The PDK used here is IHP SG13G2 with a modified .lib file: the timing, capacitance and power values were changed, while the .lef, .gds and wire RC files are unchanged. All results below are for the modified .lib, and differ from what the original PDK gives.

### src/rtl/abcd_w_pkg.sv
// Shared constants and reference model for the W = (A & ~B) | (C & D) unit.
package abcd_w_pkg;

    localparam logic [15:0] W_TRUTH       = 16'h8F88;
    localparam int          CNT_W_DEFAULT = 16;

    // Truth-table lookup; index is {a,b,c,d} with a as MSB.
    function automatic logic w_ref(input logic a, input logic b, input logic c, input logic d);
        logic [15:0] tt;
        tt = W_TRUTH;
        return tt[{a, b, c, d}];
    endfunction

endpackage

### src/rtl/abcd_w_gate_netlist.sv
// Primitive-gate realisation of W = (A & ~B) | (C & D); no behavioural operators.
module w_gate_netlist (
    input  logic a,
    input  logic b,
    input  logic c,
    input  logic d,
    output wire  w
);

    wire b_n;
    wire a_and_bn;
    wire c_and_d;

    not u_not_b  (b_n,      b);
    and u_and_ab (a_and_bn, a, b_n);
    and u_and_cd (c_and_d,  c, d);
    or  u_or_w   (w,        a_and_bn, c_and_d);

endmodule

### src/rtl/abcd_w_logic.sv
// Behavioural and gate-level W computed side by side; a registered comparator
// flags any disagreement and a saturating counter tracks captures.
module abcd_w_logic
    import abcd_w_pkg::*;
#(
    parameter int CNT_W = CNT_W_DEFAULT
) (
    input  logic             clk,
    input  logic             rst_n,
    input  logic             sample_en,
    input  logic             a,
    input  logic             b,
    input  logic             c,
    input  logic             d,
    output logic             w,
    output logic             w_q,
    output logic             mismatch,
    output logic             err_sticky,
    output logic [CNT_W-1:0] sample_cnt
);

    logic w_beh;
    logic w_str;
    logic diff;

    assign w_beh = (a & ~b) | (c & d);
    assign w     = w_beh;

    w_gate_netlist u_gate (
        .a (a),
        .b (b),
        .c (c),
        .d (d),
        .w (w_str)
    );

    assign diff = w_beh ^ w_str;

    // NOTE: state updates use <= so every register samples pre-edge values,
    // independent of statement order; reset is synchronous and wins over sample_en.
    always_ff @(posedge clk) begin
        if (!rst_n) begin
            w_q        <= 1'b0;
            mismatch   <= 1'b0;
            err_sticky <= 1'b0;
            sample_cnt <= '0;
        end else if (sample_en) begin
            w_q        <= w_beh;
            mismatch   <= diff;
            err_sticky <= err_sticky | diff;
            if (sample_cnt != {CNT_W{1'b1}})
                sample_cnt <= sample_cnt + CNT_W'(1);
        end
    end

endmodule

### config.mk
export PLATFORM = ihp-sg13g2
export DESIGN_NAME = abcd_w_logic
export DESIGN_NICKNAME = d
export VERILOG_FILES = /design/src/rtl/abcd_w_pkg.sv /design/src/rtl/abcd_w_gate_netlist.sv /design/src/rtl/abcd_w_logic.sv
export SDC_FILE = /design/constraint.sdc
export NUM_CORES = 1
export LEC_CHECK = 0
export BUFFER_PORTS_ARGS = -buffer_cell sg13g2_buf_2
export CORE_AREA = 25 25 89 92
export CTS_CLUSTER_DIAMETER = 60
export CTS_CLUSTER_SIZE = 6
export DETAILED_ROUTE_END_ITERATION = 8
export DIE_AREA = 0 0 114 117
export LIB_FILES = /design/modified/sg13g2_stdcell_typ_1p20V_25C.lib
export PLACE_DENSITY_LB_ADDON = 0.3
export RECOVER_POWER = 100
export SETUP_SLACK_MARGIN = 0.1
export SLEW_MARGIN = 0
export SYNTH_ARGS = -nofsm -noshare
export SYNTH_HDL_FRONTEND = slang
export SYNTH_SLANG_ARGS = --single-unit
### constraint.sdc
create_clock -name clk -period 3.7 [get_ports clk]
set_clock_uncertainty 0.1 [all_clocks]
set_input_delay 0.555 -clock clk [delete_from_list [all_inputs] [get_ports clk]]
set_output_delay 0.555 -clock clk [all_outputs]
set_load 0.03 [all_outputs]
### ihp-sg13g2_excerpts/config.mk
# Some lines of ihp-sg13g2/config.mk
# The design's config.mk overrides what is set with ?=.
export DONT_USE_CELLS += \
sg13g2_lgcp_1 \
sg13g2_sighold \
sg13g2_slgcp_1 \
sg13g2_dfrbp_2
export MIN_ROUTING_LAYER    ?= Metal2
export MAX_ROUTING_LAYER    ?= Metal5
### ihp-sg13g2_excerpts/tech.lef
# Some lines of ihp-sg13g2/lef/sg13g2_tech.lef
LAYER Metal1
  TYPE ROUTING ;
  DIRECTION HORIZONTAL ;
  PITCH 0.42 ;
  WIDTH 0.16 ;
END Metal1
LAYER Metal2
  TYPE ROUTING ;
  DIRECTION VERTICAL ;
  PITCH 0.48 ;
  WIDTH 0.20 ;
END Metal2
LAYER Metal3
  TYPE ROUTING ;
  DIRECTION HORIZONTAL ;
  PITCH 0.42 ;
  WIDTH 0.20 ;
END Metal3
LAYER Metal4
  TYPE ROUTING ;
  DIRECTION VERTICAL ;
  PITCH 0.48 ;
  WIDTH 0.20 ;
END Metal4
LAYER Metal5
  TYPE ROUTING ;
  DIRECTION HORIZONTAL ;
  PITCH 0.42 ;
  WIDTH 0.20 ;
END Metal5
# Some lines of ihp-sg13g2/lef/sg13g2_stdcell.lef
SITE CoreSite
  CLASS CORE ;
  SIZE 0.48 BY 3.78 ;
END CoreSite
### ihp-sg13g2_excerpts/setRC.tcl
# Some lines of ihp-sg13g2/setRC.tcl
# Resistance in kohm and capacitance in pF, per um of wire. Final timing uses extracted values instead.
set_layer_rc -layer Metal2 -resistance 2.53519E-03 -capacitance 1.69121E-04
set_layer_rc -layer Metal3 -resistance 1.54329E-03 -capacitance 1.82832E-04
set_layer_rc -layer Metal4 -resistance 6.31424E-04 -capacitance 1.66454E-04
set_layer_rc -layer Metal5 -resistance 6.84051E-04 -capacitance 8.57431E-05
set_wire_rc -signal -resistance 2.07259E-03 -capacitance 1.73072E-04
set_wire_rc -clock -resistance 2.48603E-03 -capacitance 1.44812E-04
### ihp-sg13g2_excerpts/modified/cells.lib
/* modified .lib: these are not the original PDK's values */
/* An excerpt, not the whole library; the values are the modified ones that the flow read. It holds,
   for a selection of cell families, the type with the most total area after synthesis of run 1.
   Some cells of the worst setup path after layout of run 1 are included. Delay tables are given for
   some arcs of that path, cut to the rows and columns near its slews and loads. Of an arc's
   conditions, only those that set its delay on the path are kept. Further tables are examples, with
   their first few index points only. Everything else is left out. */
/* /design/modified/sg13g2_stdcell_typ_1p20V_25C.lib (modified) */
library (sg13g2_stdcell_typ_1p20V_25C) {
  delay_model : table_lookup;
  capacitive_load_unit (1,pf);
  leakage_power_unit : "1pW";
  time_unit : "1ns";
  voltage_unit : "1V";
  input_threshold_pct_fall : 50;
  input_threshold_pct_rise : 50;
  nom_voltage : 1.2;
  output_threshold_pct_fall : 50;
  output_threshold_pct_rise : 50;
  slew_lower_threshold_pct_fall : 20;
  slew_lower_threshold_pct_rise : 20;
  slew_upper_threshold_pct_fall : 80;
  slew_upper_threshold_pct_rise : 80;
  power_lut_template (POWER_7x7ds1) {
    variable_1 : input_transition_time;
    variable_2 : total_output_net_capacitance;
  }
  lu_table_template (TIMING_DELAY_7x7ds1) {
    variable_1 : input_net_transition;
    variable_2 : total_output_net_capacitance;
  }
  power_lut_template (passive_POWER_7x1ds1) {
    variable_1 : input_transition_time;
  }
  cell (sg13g2_a21oi_1) {
    area : 9.072;
    cell_leakage_power : 154.544;
    pin (Y) {
      direction : "output";
      function : "!((A1*A2)+B1)";
      max_capacitance : 0.3;
      timing () {
        related_pin : "A1";
        timing_sense : negative_unate;
        timing_type : combinational;
        cell_rise (TIMING_DELAY_7x7ds1) {
          index_1 ("0.0186, 0.0966, 0.174");
          index_2 ("0.001, 0.0234");
          values ( \
            "0.0572304, 0.218018", \
            "0.0886303, 0.257618", \
            "0.105819, 0.290911" \
          );
        }
      }
      internal_power () {
        related_pin : "B1";
        rise_power (POWER_7x7ds1) {
          index_1 ("0.0186, 0.0966, 0.174");
          index_2 ("0.001, 0.0234");
          values ( \
            "0.00240321, 0.0028827", \
            "0.00233951, 0.00261601", \
            "0.00250454, 0.00253398" \
          );
        }
      }
    }
    pin (A1) {
      direction : "input";
      capacitance : 0.00310434;
    }
    pin (A2) {
      direction : "input";
      capacitance : 0.00314097;
    }
    pin (B1) {
      direction : "input";
      capacitance : 0.00296464;
    }
  }
  cell (sg13g2_and3_1) {
    area : 12.7008;
    cell_leakage_power : 101.197;
    pin (X) {
      direction : "output";
      function : "(A*B*C)";
      max_capacitance : 0.3;
    }
    pin (A) {
      direction : "input";
      capacitance : 0.00192715;
    }
    pin (B) {
      direction : "input";
      capacitance : 0.00191095;
    }
    pin (C) {
      direction : "input";
      capacitance : 0.00191708;
    }
  }
  cell (sg13g2_and4_1) {
    area : 14.5152;
    pin (X) {
      direction : "output";
      function : "(A*B*C*D)";
      max_capacitance : 0.3;
      timing () {
        related_pin : "D";
        timing_sense : positive_unate;
        timing_type : combinational;
        cell_rise (TIMING_DELAY_7x7ds1) {
          index_1 ("0.174, 0.3294");
          index_2 ("0.001, 0.0234");
          values ( \
            "0.28222, 0.408633", \
            "0.329561, 0.460039" \
          );
        }
      }
    }
    pin (A) {
      direction : "input";
      capacitance : 0.00180103;
    }
    pin (B) {
      direction : "input";
      capacitance : 0.0018968;
    }
    pin (C) {
      direction : "input";
      capacitance : 0.0018933;
    }
    pin (D) {
      direction : "input";
      capacitance : 0.00189935;
    }
  }
  cell (sg13g2_buf_1) {
    area : 7.2576;
    cell_leakage_power : 100.388;
    pin (X) {
      direction : "output";
      function : "A";
      max_capacitance : 0.3;
      timing () {
        related_pin : "A";
        timing_sense : positive_unate;
        timing_type : combinational;
        cell_rise (TIMING_DELAY_7x7ds1) {
          index_1 ("0.0186, 0.0966, 0.174");
          index_2 ("0.001, 0.0234");
          values ( \
            "0.05318, 0.123387", \
            "0.0887825, 0.159674", \
            "0.111053, 0.182734" \
          );
        }
      }
    }
    pin (A) {
      direction : "input";
      capacitance : 0.00203705;
    }
  }
  cell (sg13g2_dfrbpq_1) {
    area : 48.9888;
    cell_leakage_power : 408.413;
    pin (Q) {
      direction : "output";
      function : "IQ";
      max_capacitance : 0.3;
      timing () {
        related_pin : "CLK";
        timing_sense : non_unate;
        timing_type : rising_edge;
        cell_rise (TIMING_DELAY_7x7ds1) {
          index_1 ("0.0186, 0.0966");
          index_2 ("0.0234, 0.039, 0.0648");
          values ( \
            "0.301316, 0.360226, 0.457969", \
            "0.353195, 0.412262, 0.509519" \
          );
        }
      }
    }
    pin (CLK) {
      direction : "input";
      capacitance : 0.00213265;
      internal_power () {
        rise_power (passive_POWER_7x1ds1) {
          index_1 ("0.0186, 0.0966, 0.174");
          values ( \
            "0.00817463, 0.00788877, 0.00790831" \
          );
        }
      }
    }
    pin (D) {
      direction : "input";
      capacitance : 0.00109311;
    }
    pin (RESET_B) {
      direction : "input";
      capacitance : 0.00391673;
    }
    ff (IQ,IQN) {
      clear : "RESET_B'";
      clocked_on : "CLK";
      next_state : "D";
    }
  }
  cell (sg13g2_inv_1) {
    area : 5.4432;
    cell_leakage_power : 74.3438;
    pin (Y) {
      direction : "output";
      function : "!(A)";
      max_capacitance : 0.3;
      timing () {
        related_pin : "A";
        timing_sense : negative_unate;
        timing_type : combinational;
        cell_rise (TIMING_DELAY_7x7ds1) {
          index_1 ("0.0186, 0.0966, 0.174");
          index_2 ("0.001, 0.0234");
          values ( \
            "0.0300245, 0.123949", \
            "0.0581568, 0.185973", \
            "0.0722106, 0.235104" \
          );
        }
      }
    }
    pin (A) {
      direction : "input";
      capacitance : 0.00217926;
    }
  }
  cell (sg13g2_mux2_1) {
    area : 18.144;
    cell_leakage_power : 174.901;
    pin (X) {
      direction : "output";
      function : "(!S*A0)+(S*A1)";
      max_capacitance : 0.3;
      timing () {
        related_pin : "S";
        timing_sense : negative_unate;
        timing_type : combinational;
        when : "(A0 * !A1)";
        cell_fall (TIMING_DELAY_7x7ds1) {
          index_1 ("0.0186, 0.0966, 0.174, 0.3294");
          index_2 ("0.001, 0.0234, 0.039");
          values ( \
            "0.144151, 0.212871, 0.250443", \
            "0.178872, 0.247517, 0.285216", \
            "0.200997, 0.269519, 0.307373", \
            "0.232733, 0.301354, 0.339103" \
          );
        }
      }
    }
    pin (A0) {
      direction : "input";
      capacitance : 0.00283616;
    }
    pin (A1) {
      direction : "input";
      capacitance : 0.0029423;
    }
    pin (S) {
      direction : "input";
      capacitance : 0.00515132;
    }
  }
  cell (sg13g2_nand2_1) {
    area : 7.2576;
    cell_leakage_power : 80.4331;
    pin (Y) {
      direction : "output";
      function : "!(A*B)";
      max_capacitance : 0.3;
    }
    pin (A) {
      direction : "input";
      capacitance : 0.00222217;
    }
    pin (B) {
      direction : "input";
      capacitance : 0.00229315;
    }
  }
  cell (sg13g2_nand4_1) {
    area : 10.8864;
    pin (Y) {
      direction : "output";
      function : "!(A*B*C*D)";
      max_capacitance : 0.3;
      timing () {
        related_pin : "B";
        timing_sense : negative_unate;
        timing_type : combinational;
        cell_fall (TIMING_DELAY_7x7ds1) {
          index_1 ("0.0966, 0.174");
          index_2 ("0.0234, 0.039");
          values ( \
            "0.33747, 0.484991", \
            "0.373914, 0.52252" \
          );
        }
      }
    }
    pin (A) {
      direction : "input";
      capacitance : 0.00221069;
    }
    pin (B) {
      direction : "input";
      capacitance : 0.00231796;
    }
    pin (C) {
      direction : "input";
      capacitance : 0.00233238;
    }
    pin (D) {
      direction : "input";
      capacitance : 0.00230949;
    }
  }
  cell (sg13g2_nor2_1) {
    area : 7.2576;
    cell_leakage_power : 117.751;
    pin (Y) {
      direction : "output";
      function : "!(A+B)";
      max_capacitance : 0.3;
    }
    pin (A) {
      direction : "input";
      capacitance : 0.00307109;
    }
    pin (B) {
      direction : "input";
      capacitance : 0.00294825;
    }
  }
  cell (sg13g2_nor4_1) {
    area : 10.8864;
    pin (Y) {
      direction : "output";
      function : "!(A+B+C+D)";
      max_capacitance : 0.3;
      timing () {
        related_pin : "C";
        timing_sense : negative_unate;
        timing_type : combinational;
        cell_rise (TIMING_DELAY_7x7ds1) {
          index_1 ("0.174, 0.3294, 0.6408");
          index_2 ("0.001, 0.0234, 0.039");
          values ( \
            "0.159329, 0.477098, 0.688802", \
            "0.187752, 0.533879, 0.747684", \
            "0.22599, 0.636407, 0.862976" \
          );
        }
      }
    }
    pin (A) {
      direction : "input";
      capacitance : 0.00301662;
    }
    pin (B) {
      direction : "input";
      capacitance : 0.00303303;
    }
    pin (C) {
      direction : "input";
      capacitance : 0.00300205;
    }
    pin (D) {
      direction : "input";
      capacitance : 0.00286092;
    }
  }
  cell (sg13g2_o21ai_1) {
    area : 9.072;
    cell_leakage_power : 162.099;
    pin (Y) {
      direction : "output";
      function : "!((A1+A2)*B1)";
      max_capacitance : 0.3;
      timing () {
        related_pin : "A1";
        timing_sense : negative_unate;
        timing_type : combinational;
        cell_rise (TIMING_DELAY_7x7ds1) {
          index_1 ("0.0186, 0.0966");
          index_2 ("0.001, 0.0234");
          values ( \
            "0.0721888, 0.241517", \
            "0.102976, 0.276515" \
          );
        }
      }
      internal_power () {
        related_pin : "B1";
        rise_power (POWER_7x7ds1) {
          index_1 ("0.0186, 0.0966");
          index_2 ("0.001, 0.0234, 0.039");
          values ( \
            "0.00144996, 0.00188966, 0.00188313", \
            "0.00131865, 0.00168758, 0.00172094" \
          );
        }
      }
    }
    pin (A1) {
      direction : "input";
      capacitance : 0.00246123;
    }
    pin (A2) {
      direction : "input";
      capacitance : 0.00243864;
    }
    pin (B1) {
      direction : "input";
      capacitance : 0.00234303;
    }
  }
  cell (sg13g2_or3_1) {
    area : 12.7008;
    cell_leakage_power : 101.196;
    pin (X) {
      direction : "output";
      function : "(A+B+C)";
      max_capacitance : 0.3;
      timing () {
        related_pin : "A";
        timing_sense : positive_unate;
        timing_type : combinational;
        cell_rise (TIMING_DELAY_7x7ds1) {
          index_1 ("0.0186, 0.0966, 0.174");
          index_2 ("0.001, 0.0234");
          values ( \
            "0.1091, 0.223413", \
            "0.178197, 0.293176", \
            "0.225174, 0.341999" \
          );
        }
      }
    }
    pin (A) {
      direction : "input";
      capacitance : 0.00212727;
    }
    pin (B) {
      direction : "input";
      capacitance : 0.00207266;
    }
    pin (C) {
      direction : "input";
      capacitance : 0.00197053;
    }
  }
  cell (sg13g2_tiehi) {
    area : 7.2576;
    cell_leakage_power : 65.034;
    pin (L_HI) {
      direction : "output";
      function : "1";
    }
  }
}
# results with the modified .lib
# Yosys cells after proc, flatten, opt, wreduce, memory -nomap -nowiden
# Index checks and enable logic that the tools add are counted.
dict set report totals {
  regBits 17
  latchBits 0
  mem_bits_rw 0
  rom_bits 0
  inputBits 7
  elab_cells 9
  mem_count 0
}
dict set report classes {
  n_addsub 1
  multipliers 0
  n_div 0
  order_cmp 0
  eq_ne 1
  n_shift 0
  muxes 0
  n_bitwise 4
  reduce_logical 1
}
# operator n
set op_table {}
lappend op_table {{$add A16 B1 Y16 const B} 1}
lappend op_table {{$ne A16 B16 Y1 const B} 1}
lappend op_table {{$and A1 B1 Y1} 2}
lappend op_table {{$reduce_and A2 Y1} 1}
lappend op_table {{$not A1 Y1} 1}
lappend op_table {{$or A1 B1 Y1} 1}

# Logic depth before layout (Yosys ltp)
# Gate-level depths: netlist of run 1.
dict set report logic_depth {
  word_depth 3
  mapped_depth 5
  ltp_nobuf 4
}

# By module
# A second synthesis of run 1 with hierarchy kept.
dict set report unflattened {
  hier_cells 115
  hier_area_um2 1816.2
}
# module instances cells_per_inst area_each_um2
set by_module_without_submodules {}
lappend by_module_without_submodules {abcd_w_logic 1 112 1792.6}
lappend by_module_without_submodules {w_gate_netlist 1 3 23.6}

# Least setup slack after synthesis of run 1
# OpenSTA, ideal clock, no wires.
dict set report synth_path {
  path_kind {in2reg}
  startpoint {in sample_en}
  endpoint {reg sample_cnt[7]}
  setup_time_ns 0.163
  arrival_time_ns 1.391
  t_required_ns 3.437
  setup_slack_ns 2.045
  cell_stages 5
  path_buffers 1
  cell_sequence {nand3_1 > buf_4 > or3_1 > or3_1 > and3_1}
}
dict set report synth_via {
  elab_chain_len 1
}
# item line
set synth_rtl {}
lappend synth_rtl {{start, declared} abcd_w_logic.sv:10} ;# input logic sample_en,
lappend synth_rtl {{$reduce_and A2 Y1 (no line)} n/a}
lappend synth_rtl {{end signal, assigned} abcd_w_logic.sv:52} ;# sample_cnt <= sample_cnt + CNT_W'(1);
lappend synth_rtl {{end, declared} abcd_w_logic.sv:19} ;# output logic [CNT_W-1:0] sample_cnt
# No other way between the ends.
# A chain may end at the register's enable or synchronous reset.

# Final worst setup path of run 1
dict set report layout_path {
  startpoint {reg sample_cnt[3]}
  endpoint {reg sample_cnt[12]}
}
dict set report layout_via {
  elab_chain_len 2
  elab_cells_between_ends 3
}
# item
set layout_rtl {}
lappend layout_rtl {{branches (longest 2 deep; another with $add A16 B1 Y16)}}
# Several ways; the timed one is not identified.

# Cells and area after synthesis of run 1, for the excerpt's cell types
# cell n total_area_um2
set synth_cells_by_type {}
lappend synth_cells_by_type {dfrbpq_1 17 832.8}
lappend synth_cells_by_type {o21ai_1 12 108.9}
lappend synth_cells_by_type {a21oi_1 9 81.6}
lappend synth_cells_by_type {nand2_1 11 79.8}
lappend synth_cells_by_type {nand4_1 6 65.3}
lappend synth_cells_by_type {nor2_1 9 65.3}
lappend synth_cells_by_type {and3_1 4 50.8}
lappend synth_cells_by_type {inv_1 8 43.5}
lappend synth_cells_by_type {mux2_1 2 36.3}
lappend synth_cells_by_type {nor4_1 3 32.7}
lappend synth_cells_by_type {buf_1 4 29.0}
lappend synth_cells_by_type {or3_1 2 25.4}
lappend synth_cells_by_type {and4_1 1 14.5}
lappend synth_cells_by_type {tiehi 1 7.3}
lappend synth_cells_by_type {{types not in the excerpt (11)} 28 297.6}
lappend synth_cells_by_type {total 117 1770.9}

# Slew, load and delay along the final worst setup path of run 1
# With extracted wires. A load is pins plus wire; the timer also models wire resistance, so a delay can differ from the table's value at that load.
dict set report layout_launch {
  path_kind {reg2reg}
  launch_clk_at_ns 0.1892
}
# cell pins edge_in_out wire_delay_in_ns input_slew_ns fanout load_cap_pF arc_delay_ns out_arrival_ns
set layout_arcs {}
lappend layout_arcs {dfrbpq_1 {CLK -> Q} {rise -> rise} 0.0000 0.0455 7 0.0246 0.3235 0.5127}
lappend layout_arcs {nand4_1 {B -> Y} {rise -> fall} 0.0006 0.1440 8 0.0327 0.4474 0.9607}
lappend layout_arcs {nor4_1 {C -> Y} {fall -> rise} 0.0005 0.4553 3 0.0100 0.3531 1.3143}
lappend layout_arcs {and4_1 {D -> X} {rise -> rise} 0.0001 0.3025 2 0.0111 0.3799 1.6944}
lappend layout_arcs {mux2_1 {S -> X} {rise -> fall} 0.0001 0.1058 1 0.0026 0.1863 1.8807}
dict set report layout_path_end {
  arrival_time_ns 1.8808
  t_required_ns 3.6408
  setup_slack_ns 1.7601
}

# results with the modified .lib
==> results of run 1 <==
-- cell families after synthesis --
family,Yosys count
buffers and inverters,14
and+or+nand+nor,60
other,2
DFF,17
muxes,2
AOI/OAI and AO/OA,22
-- per-layer routing --
metal / share of wire / routed length, µm
Metal4: 0.031 / 112
Metal2: 0.49 / 1758
Metal5: 0 / 0
Metal3: 0.48 / 1753
-- cell usage in the layout, fill, tap and decap left out, types with 2 or more instances in the layout --
master,instances
mux2_1,2
nor3_1,5
nor4_1,4
nand4_1,6
inv_1,11
tiehi,17
tielo,2
buf_1,20
nor2b_1,3
dfrbpq_1,17
nor2_1,9
nand2_1,11
buf_2,11
a21oi_1,9
or3_1,2
and2_1,3
o21ai_1,12
nand3b_1,3
and3_1,4
nand3_1,7
-- worst max-delay path, cell delays in order, from the launching register on --
cell and delay [ps]:
dfrbpq_1 320, nand4_1 450, nor4_1 350, and4_1 380, mux2_1 190
-- through the flow --
stage / std cells / setup WS, ps
2_1_floorplan: 134 / 2045
3_3_place_gp: 154 / 1786
3_5_place_dp: 154 / 1735
4_1_cts: 162 / 1775
5_1_grt: 162 / 1576
6_report: 162 / 1760
-- report_power, final --
| group | total (mW) | switching [mW] | internal [mW] |
|---|---|---|---|
| clock | 0.0662 | 0.0375 | 0.0286 |
| sequential | 0.187 | 0.00154 | 0.185 |
| combinational | 0.0162 | 0.0113 | 0.00486 |
| total | 0.269 | 0.0503 | 0.219 |
-- registers in the layout, indices dropped and copies added, names as in the netlist --
name / cells
sample_cnt: 16
w_q: 1
-- cell type report --
class | count | area (µm²) | area share
repair buffers | 26 | 199.6 | 0.09565
clock buffers | 5 | 45.36 | 0.02174
flip-flops and latches | 17 | 832.8 | 0.3991
clock inverters | 3 | 16.33 | 0.007826
multi-input cells | 84 | 811.0 | 0.3887
inverters | 8 | 43.55 | 0.02087
tie cells | 19 | 137.9 | 0.06609
-- path summary, 6_finish.rpt --
| check | from | endpoint |
|---|---|---|
| setup / recovery | sample_cnt[3] | sample_cnt[12] |
| hold / removal | sample_cnt[4] | sample_cnt[4] |
| setup reg to reg | sample_cnt[3] | sample_cnt[12] |
| hold reg to reg | sample_cnt[4] | sample_cnt[4] |
==> results.md, run 1 <==
* Status: finished, final reports clean
* Compound-Gate Fraction of Synth Area at 0.1158
* CTS tree: done
* CP startpoint kind: flip-flop
* Post-Syn Area at around 1800 µm²
* Total grt overflow at 0
* GR peak layer: Metal2
* Seq/Total Area, Yosys at 0.4703
* Final worst path period share at 0.5243
* Setup violations, final at 0
* Critical-path maximum fanout at 8
* Post-synth top flop: dfrbpq_1
* PortBufs at 24
* Slew HR at 0.8184
* Reg2reg path depth at 4
* CTS Buf Count at 5
* Area of placed instances at 2068 µm²
* WHS Path Cells at 2
* Actual transition at the worst max-transition pin at ~460 ps
* Netlist cell types at 25
* Die Height at between 100 and 150 µm
* Post-synthesis mux area share at 0.02049
* CP endpoint kind: flip-flop
* YS warnings at 1
* Die width at 114 µm
* WHS at roughly 340 ps
* Total power at about 270 µW
* I/O pin cnt at 27
* Reg-to-reg slack, setup at roughly 1800 ps
* Area Overhead vs Synth at 17.83%
* Net count, final at 168
* Hold Crit Class: flip-flop to flip-flop
* Drt first pass iters at 4
* H-tree Lvls at 2
* Core ar. at 4072 µm²
* Post-synthesis xor/xnor area fraction at 0
* Vias per inst at 5.821
* Synth top cells by count: dfrbpq_1 (17), o21ai_1 (12), nand2_1 (11)
* Vias in the first global route at 874
* Max-fanout violation count at 0
* Initial DRC Count at 165
* Metal3 global-route usage at 0.06583
* Clk root buf: buf_2
* Hold buffer count at cts at 0
* RSZ-0062 raised after global routing: no
* Metal2 usage at 0.09603
* Ratio of cells with drive above 1 in the final layout at 0.07407
* Worst IR Drop VDD at between 800 and 900 µV
* Largest family of logic cells by synthesized area: simple AND/OR/NAND/NOR gates
* Clk slew on worst S/H paths at 50 ps
* Yosys top cell area share at 0.4703
* Final GP Congestion at between 0.5 and 0.6
* Final Max Tran Viols at 0
* ANT cells at 0
* Antenna violations before repair at 0
* Synth area leader: dfrbpq_1
* Total GRT Usage at 0.03983
* Tapcells inserted at 0
* Leakage power at 137.6 nW
* FP Rows at 17
* Max_cap viols at 0
* Largest net degree at the start of global routing at 9
* Area of the die at 13340 µm²
* Cts repair resizes at 0
* Mean Syn Cell Area at roughly 15 µm²
* DR WL/cell at 22.37 µm
* Post-synthesis simple-gate area fraction at 0.3279
* Most common cell in the synthesized netlist: dfrbpq_1
* Worst Path Arrival at 1880 ps
* P per Cell Area at 128.9 nW/µm²
* Setup TNS at 0 ps
* Final min period at roughly 1900 ps
* Layout filler cell count at 261
* Final WL at between 3000 and 4000 µm
* Metal4 usage at 0
* DP Wirelength at 2896 µm
* Clock Path Buffers at 2
* Max Fclk at 515.5 MHz
* Post-route cell area at 2087 µm²
* Cells after Synth at 117
* Required time worst endpoint at 3640 ps
* Clock latency on the worst-skew pair at about 200 ps
* Post-CTS Setup Inserts at 0
* Via count at approximately 940
* Seq cells post-synth at 17
* Global-route wire length before repair at 5724 µm
* Util after Layout at 0.5125
* Kind of critical path: flip-flop to flip-flop
* Final Hold Fails at 0
* Initial Util at 0.4349
* Clk sinks at 17
* Synth top area cells: dfrbpq_1 (47%), o21ai_1 (6.1%), a21oi_1 (4.6%), nand2_1 (4.5%), nand4_1 (3.7%)
* Remaining antenna violation count after routing at 0
* DRC errors left at 0
(Power assumes the default switching activity.)
==> inputs of run 2 (changes only) <==
Clock period 3.7 ns to 1.8 ns, I/O delays scaled along.
# results with the modified .lib
==> results.md, run 2 (synthesis gave the netlist of run 1 again) <==
* Via count at 994 (+5.4%)
* Remaining antenna violation count after routing at 0 (unchanged)
* Drt first pass iters at 4 (unchanged)
* Register Area at 838.3 µm² (+0.65%)
* Final GP Congestion at 0.5482 (-0.56%)
* Clk slew on worst S/H paths at 50 ps (about the same)
* Reg2reg path depth at 5 (+1)
* ANT cells at 0 (unchanged)
* Die Height at 117 µm (unchanged)
* Max_cap viols at 0 (unchanged)
* Net count, final at 179 (+6.5%)
* Total GRT Usage at 0.04107 (+0.001242)
* Kind of critical path: flip-flop to flip-flop
* Largest regs: sample_cnt (16), w_q (1)
* Worst Path Arrival at 1570 ps (-310 ps)
* DRC errors left at 0 (unchanged)
* Final WL at 3913 µm (+8.0%)
* Switching power at 102.4 µW (+100%)
* Biggest register: sample_cnt
* Hold Crit Class: input port to flip-flop
* Actual transition at the worst max-transition pin at 278.9 ps (-176.5 ps)
* Highest Signal Layer: Metal4
* RSZ-0062 raised after global routing: no
* PortBufs at 24 (unchanged)
* Initial DRC Count at 107 (-35%)
* Slowest CP cell: and4_1
* Area of the die at 13340 µm² (unchanged)
* Worst IR Drop VDD at 2664 µV (+230%)
* CTS Buf Count at 5 (unchanged)
* Final Hold Fails at 0 (unchanged)
* Clock Path Buffers at 2 (unchanged)
* Commonest non-fill, non-tap cells in the layout: buf_1 (31), tiehi (17), dfrbpq_1 (14), o21ai_1 (12)
* Die width at 114 µm (unchanged)
* Core ar. at 4072 µm² (unchanged)
* Crit-path cells: nand4_1 > buf_1 > nor4_2 > and4_1 > mux2_1
* Leakage power at 132.6 nW (-3.7%)
* Max FFs per register at 16 (unchanged)
* Final worst path period share at 0.9030 (+0.3787)
* Hold buffer count at cts at 0 (unchanged)
* DP Wirelength at 3072 µm (+6.1%)
* Ratio of cells with drive above 1 in the final layout at 0.09827 (+0.02419)
* Clk pwr share at 0.242 (-0.004)
* Wire length on Metal4 at 158 µm (+41%)
* Initial Util at 0.4349 (unchanged)
* Most common cell after layout, fill and taps aside: buf_1
* Routed Metal3 length at 1810 µm (+3.3%)
* CTS tree: done
* Tapcells inserted at 0 (unchanged)
* Final Max Tran Viols at 0 (unchanged)
* Vias per inst at 5.746 (-1.3%)
* Number of cells on the critical path at 5 (+1)
* Multi-input logic area at 832.8 µm² (+2.7%)
* FP Rows at 17 (unchanged)
* Setup TNS at 0 ps (unchanged)
* Vias in the first global route at 957 (+9.5%)
* Largest net degree at the start of global routing at 9 (unchanged)
* Crit path max-delay family: simple AND/OR/NAND/NOR gates
* CP endpoint kind: flip-flop
* Slew HR at 0.8888 (+0.07038)
* Final min period at 1625 ps (-314.5 ps)
* Global-route wire length before repair at 5853 µm (+2.3%)
* Layout filler cell count at 250 (-4.2%)
* Final non-filler cell total at 173 (+6.8%)
* Max Fclk at 615.2 MHz (+19%)
* Flop pwr share at 0.694 (about the same)
* H-tree Lvls at 2 (unchanged)
* Max-fanout violation count at 0 (unchanged)
* Clk sinks at 17 (unchanged)
* Antenna violations before repair at 0 (unchanged)
* WP buf/inv at 1 (+1)
* DR WL/cell at 22.62 µm (+1.1%)
* Total grt overflow at 0 (unchanged)
* I/O pin cnt at 27 (unchanged)
* Switching fraction of total power at 0.1852 (-0.001922)
* Setup violations, final at 0 (unchanged)
* Combinational share of power at 0.064 (+0.004)
* Area Overhead vs Synth at 23.87%
* WHS Path Cells at 3 (+1)
* Largest stage delay, worst path at 350 ps (-100 ps)
* Critical-path maximum fanout at 8 (unchanged)
* Required time worst endpoint at 1740 ps (-1900 ps)
* Clk root buf: buf_2
* Status: finished, final reports clean
* Clock latency on the worst-skew pair at 200 ps (about the same)
* Placed insts at 159 (+3.2%)
* WHS at 207.0 ps (-130.1 ps)
* CP startpoint kind: flip-flop
* Int Pwr at 450.4 µW (+110%)
* P per Cell Area at 252.1 nW/µm² (+96%)
* Length of routed wiring on Metal2 at 1944 µm (+11%)
## run 2: final timing paths
path	from	to	slack, ps
worst min-delay path	rst_n	sample_cnt[2]	210
worst max-delay path	sample_cnt[3]	sample_cnt[12]	170
worst min register to register	sample_cnt[15]	sample_cnt[15]	350
worst max register to register	sample_cnt[3]	sample_cnt[12]	170
## run 2: layout make-up
class / count / area share
clock buffer: 5 / 0.02068
clock inverter: 3 / 0.007444
inverter: 8 / 0.01985
multi-input combinational: 84 / 0.3797
sequential: 17 / 0.3821
tie: 19 / 0.06286
timing repair buffer: 37 / 0.1274
## run 2: timing repair
action | CTS | global route
setup buffers | 0 | 6
setup endpoints to repair | 1 | 4
pin swaps | 0 | 4
resized for setup | 1 | 4
## run 2: power groups by stage
stage               logic, mW  registers [mW]  clock network (mW)
global route           0.0393           0.383               0.156
CTS                    0.0360           0.383               0.139
detailed placement     0.0358           0.389                   0
finish                 0.0354           0.383               0.134
global placement       0.0348           0.389                   0
floorplan              0.0170           0.394                   0
## run 2: tightest hold or removal path, cell delays in order
cell,delay (ps)
buf_2,100
o21ai_1,60
a21oi_1,40
## run 2: layer usage
metal / vias up / global-route usage
Metal1: 512 / -
Metal4: 0 / 0.002784
Metal3: 31 / 0.06333
Metal5: - / 0
Metal2: 451 / 0.1019
## run 2: per-stage QoR
stage	total power, mW	cell area [µm²]	utilization	setup slack (ps)
detailed placement	0.4245	2105	0.5169	96.51
finish	0.5529	2194	0.5388	174.6
floorplan	0.4105	1894	-	183.3
global route	0.5778	2194	0.5388	45.36
global placement	0.4234	2105	0.5169	164.3
CTS	0.5576	2177	0.5348	112.1
==> inputs of run 3 (changes only) <==
Settings changed: SLEW_MARGIN 0 to 10.
Clock period 1.8 ns to 2.1 ns, I/O delays scaled along.
# results with the modified .lib
==> results.md, run 3 (synthesis gave the netlist of run 1 again) <==
* Final worst path period share at 0.8313 (-0.07171)
* Die Height at 117 µm (unchanged)
* Largest net degree at the start of global routing at 9 (unchanged)
* Kind of critical path: flip-flop to flip-flop
* Ratio of cells with drive above 1 in the final layout at 0.07362 (-0.02465)
* Leakage power at 139.1 nW (+4.9%)
* CP startpoint kind: flip-flop
* Biggest register: sample_cnt
* Cts repair resizes at 0 (-1)
* Vias in the first global route at 869 (-9.2%)
* Most common cell after layout, fill and taps aside: buf_1
* Worst IR Drop VDD at 1408 µV (-47%)
* Die width at 114 µm (unchanged)
* Max_cap viols at 0 (unchanged)
* Commonest non-fill, non-tap cells in the layout: buf_1 (21), dfrbpq_1 (17), tiehi (17), o21ai_1 (12)
* Core ar. at 4072 µm² (unchanged)
* Global-route wire length before repair at 5421 µm (-7.4%)
* DR WL/cell at 21.91 µm (-3.1%)
* Area Overhead vs Synth at 18.24%
* Max Fclk at 572.8 MHz (-6.9%)
* Clk slew on worst S/H paths at 50 ps (about the same)
* Antenna violations before repair at 0 (unchanged)
* Hold buffer count at cts at 0 (unchanged)
* Remaining antenna violation count after routing at 0 (unchanged)
* Max FFs per register at 16 (unchanged)
* Initial Util at 0.4349 (unchanged)
* Critical-path maximum fanout at 8 (unchanged)
* Max-fanout violation count at 0 (unchanged)
* CP endpoint kind: flip-flop
* Final WL at 3571 µm (-8.7%)
* Post-route cell area at 2094 µm² (-4.5%)
* Largest regs: sample_cnt (16), w_q (1)
* DRC errors left at 0 (unchanged)
* Worst Path Arrival at 1690 ps (+120 ps)
* Area of placed instances at 2076 µm² (-1.4%)
* Final GP Congestion at 0.5668 (+3.4%)
* Net count, final at 169 (-5.6%)
* Placed insts at 155 (-2.5%)
* Area of the die at 13340 µm² (unchanged)
* Required time worst endpoint at 2040 ps (+300 ps)
* Total GRT Usage at 0.03812 (-0.002950)
* Hold Crit Class: input port to flip-flop
* Final non-filler cell total at 163 (-5.8%)
* Drt first pass iters at 4 (unchanged)
* Final Hold Fails at 0 (unchanged)
* Setup TNS at 0 ps (unchanged)
* Final Max Tran Viols at 0 (unchanged)
* Via count at 936 (-5.8%)
* Post-CTS Setup Inserts at 0 (unchanged)
* Tapcells inserted at 0 (unchanged)
* CTS Buf Count at 5 (unchanged)
* Setup violations, final at 0 (unchanged)
* Slew HR at 0.8340 (-0.05480)
* ANT cells at 0 (unchanged)
* DP Wirelength at 2901 µm (-5.6%)
* P per Cell Area at 225.6 nW/µm² (-10%)
* Vias per inst at 5.742 (about the same)
* WHS at 245.2 ps (+38.20 ps)
* Clk sinks at 17 (unchanged)
* Total grt overflow at 0 (unchanged)
* Initial DRC Count at 85 (-21%)
* Clk root buf: buf_2
* Status: finished, final reports clean
* Actual transition at the worst max-transition pin at 416.3 ps (+137.4 ps)
* Clock latency on the worst-skew pair at 200 ps (about the same)
* Clock Path Buffers at 2 (unchanged)
* PortBufs at 24 (unchanged)
* CTS tree: done
* I/O pin cnt at 27 (unchanged)
* FP Rows at 17 (unchanged)
* RSZ-0062 raised after global routing: no
* Total power at 472.4 µW (-15%)
* Final min period at 1746 ps (+120.3 ps)
* H-tree Lvls at 2 (unchanged)
==> run 3: cell count changes in the layout (fill, tap and decap cells not counted) <==
cell | before | now
buf_1 | 31 | 21
dfrbpq_1 | 14 | 17
dfrbpq_2 | 3 | 0
nor4_1 | 2 | 4
nor4_2 | 2 | 0
==> run 3: area by class of cell <==
cell class	count	area (µm²)
Fill cell	254	1978
Clock inverter	3	16.33
Timing Repair Buffer	27	206.8
Inverter	8	43.55
Clock buffer	5	45.36
Multi-Input combinational cell	84	811.0
Sequential cell	17	832.8
Tie cell	19	137.9
==> run 3: path summary, 6_finish.rpt <==
kind	endpoint	startpoint	slack, ps	cells past startpoint
setup / recovery	sample_cnt[12]	sample_cnt[3]	350	5
hold reg to reg	sample_cnt[15]	sample_cnt[15]	340	2
setup reg to reg	sample_cnt[12]	sample_cnt[3]	350	5
hold / removal	sample_cnt[2]	rst_n	250	3
==> run 3: report_power, final <==
part / total [mW] / switching [mW] / internal, mW
Combinational: 0.0279 / 0.0193 / 0.00855
Clock: 0.116 / 0.0651 / 0.0504
Sequential: 0.329 / 0.00272 / 0.326
==> run 3: through the flow <==
step | util | setup WS (ps)
detailed placement | 0.5098 | 335.9
floorplan | - | 483.3
global placement | 0.5098 | 429.5
CTS | 0.5250 | 392.2
finish | 0.5143 | 354.3
global route | 0.5143 | 235.3
==> run 3: layer usage <==
metal   wire length [µm]  global-route usage  vias to the layer above  share of wire
Metal2              1733             0.09221                      417           0.49
Metal3              1698             0.06278                       24           0.48
Metal1                 -                   -                      495              -
Metal4               139                   0                        0          0.039
Metal5                 0                   0                        -              0
==> run 3: critical path: stages (launching register included) <==
cell	delay [ps]
dfrbpq_1	320
nand4_1	150
buf_1	180
nor4_1	290
and4_1	370
mux2_1	190
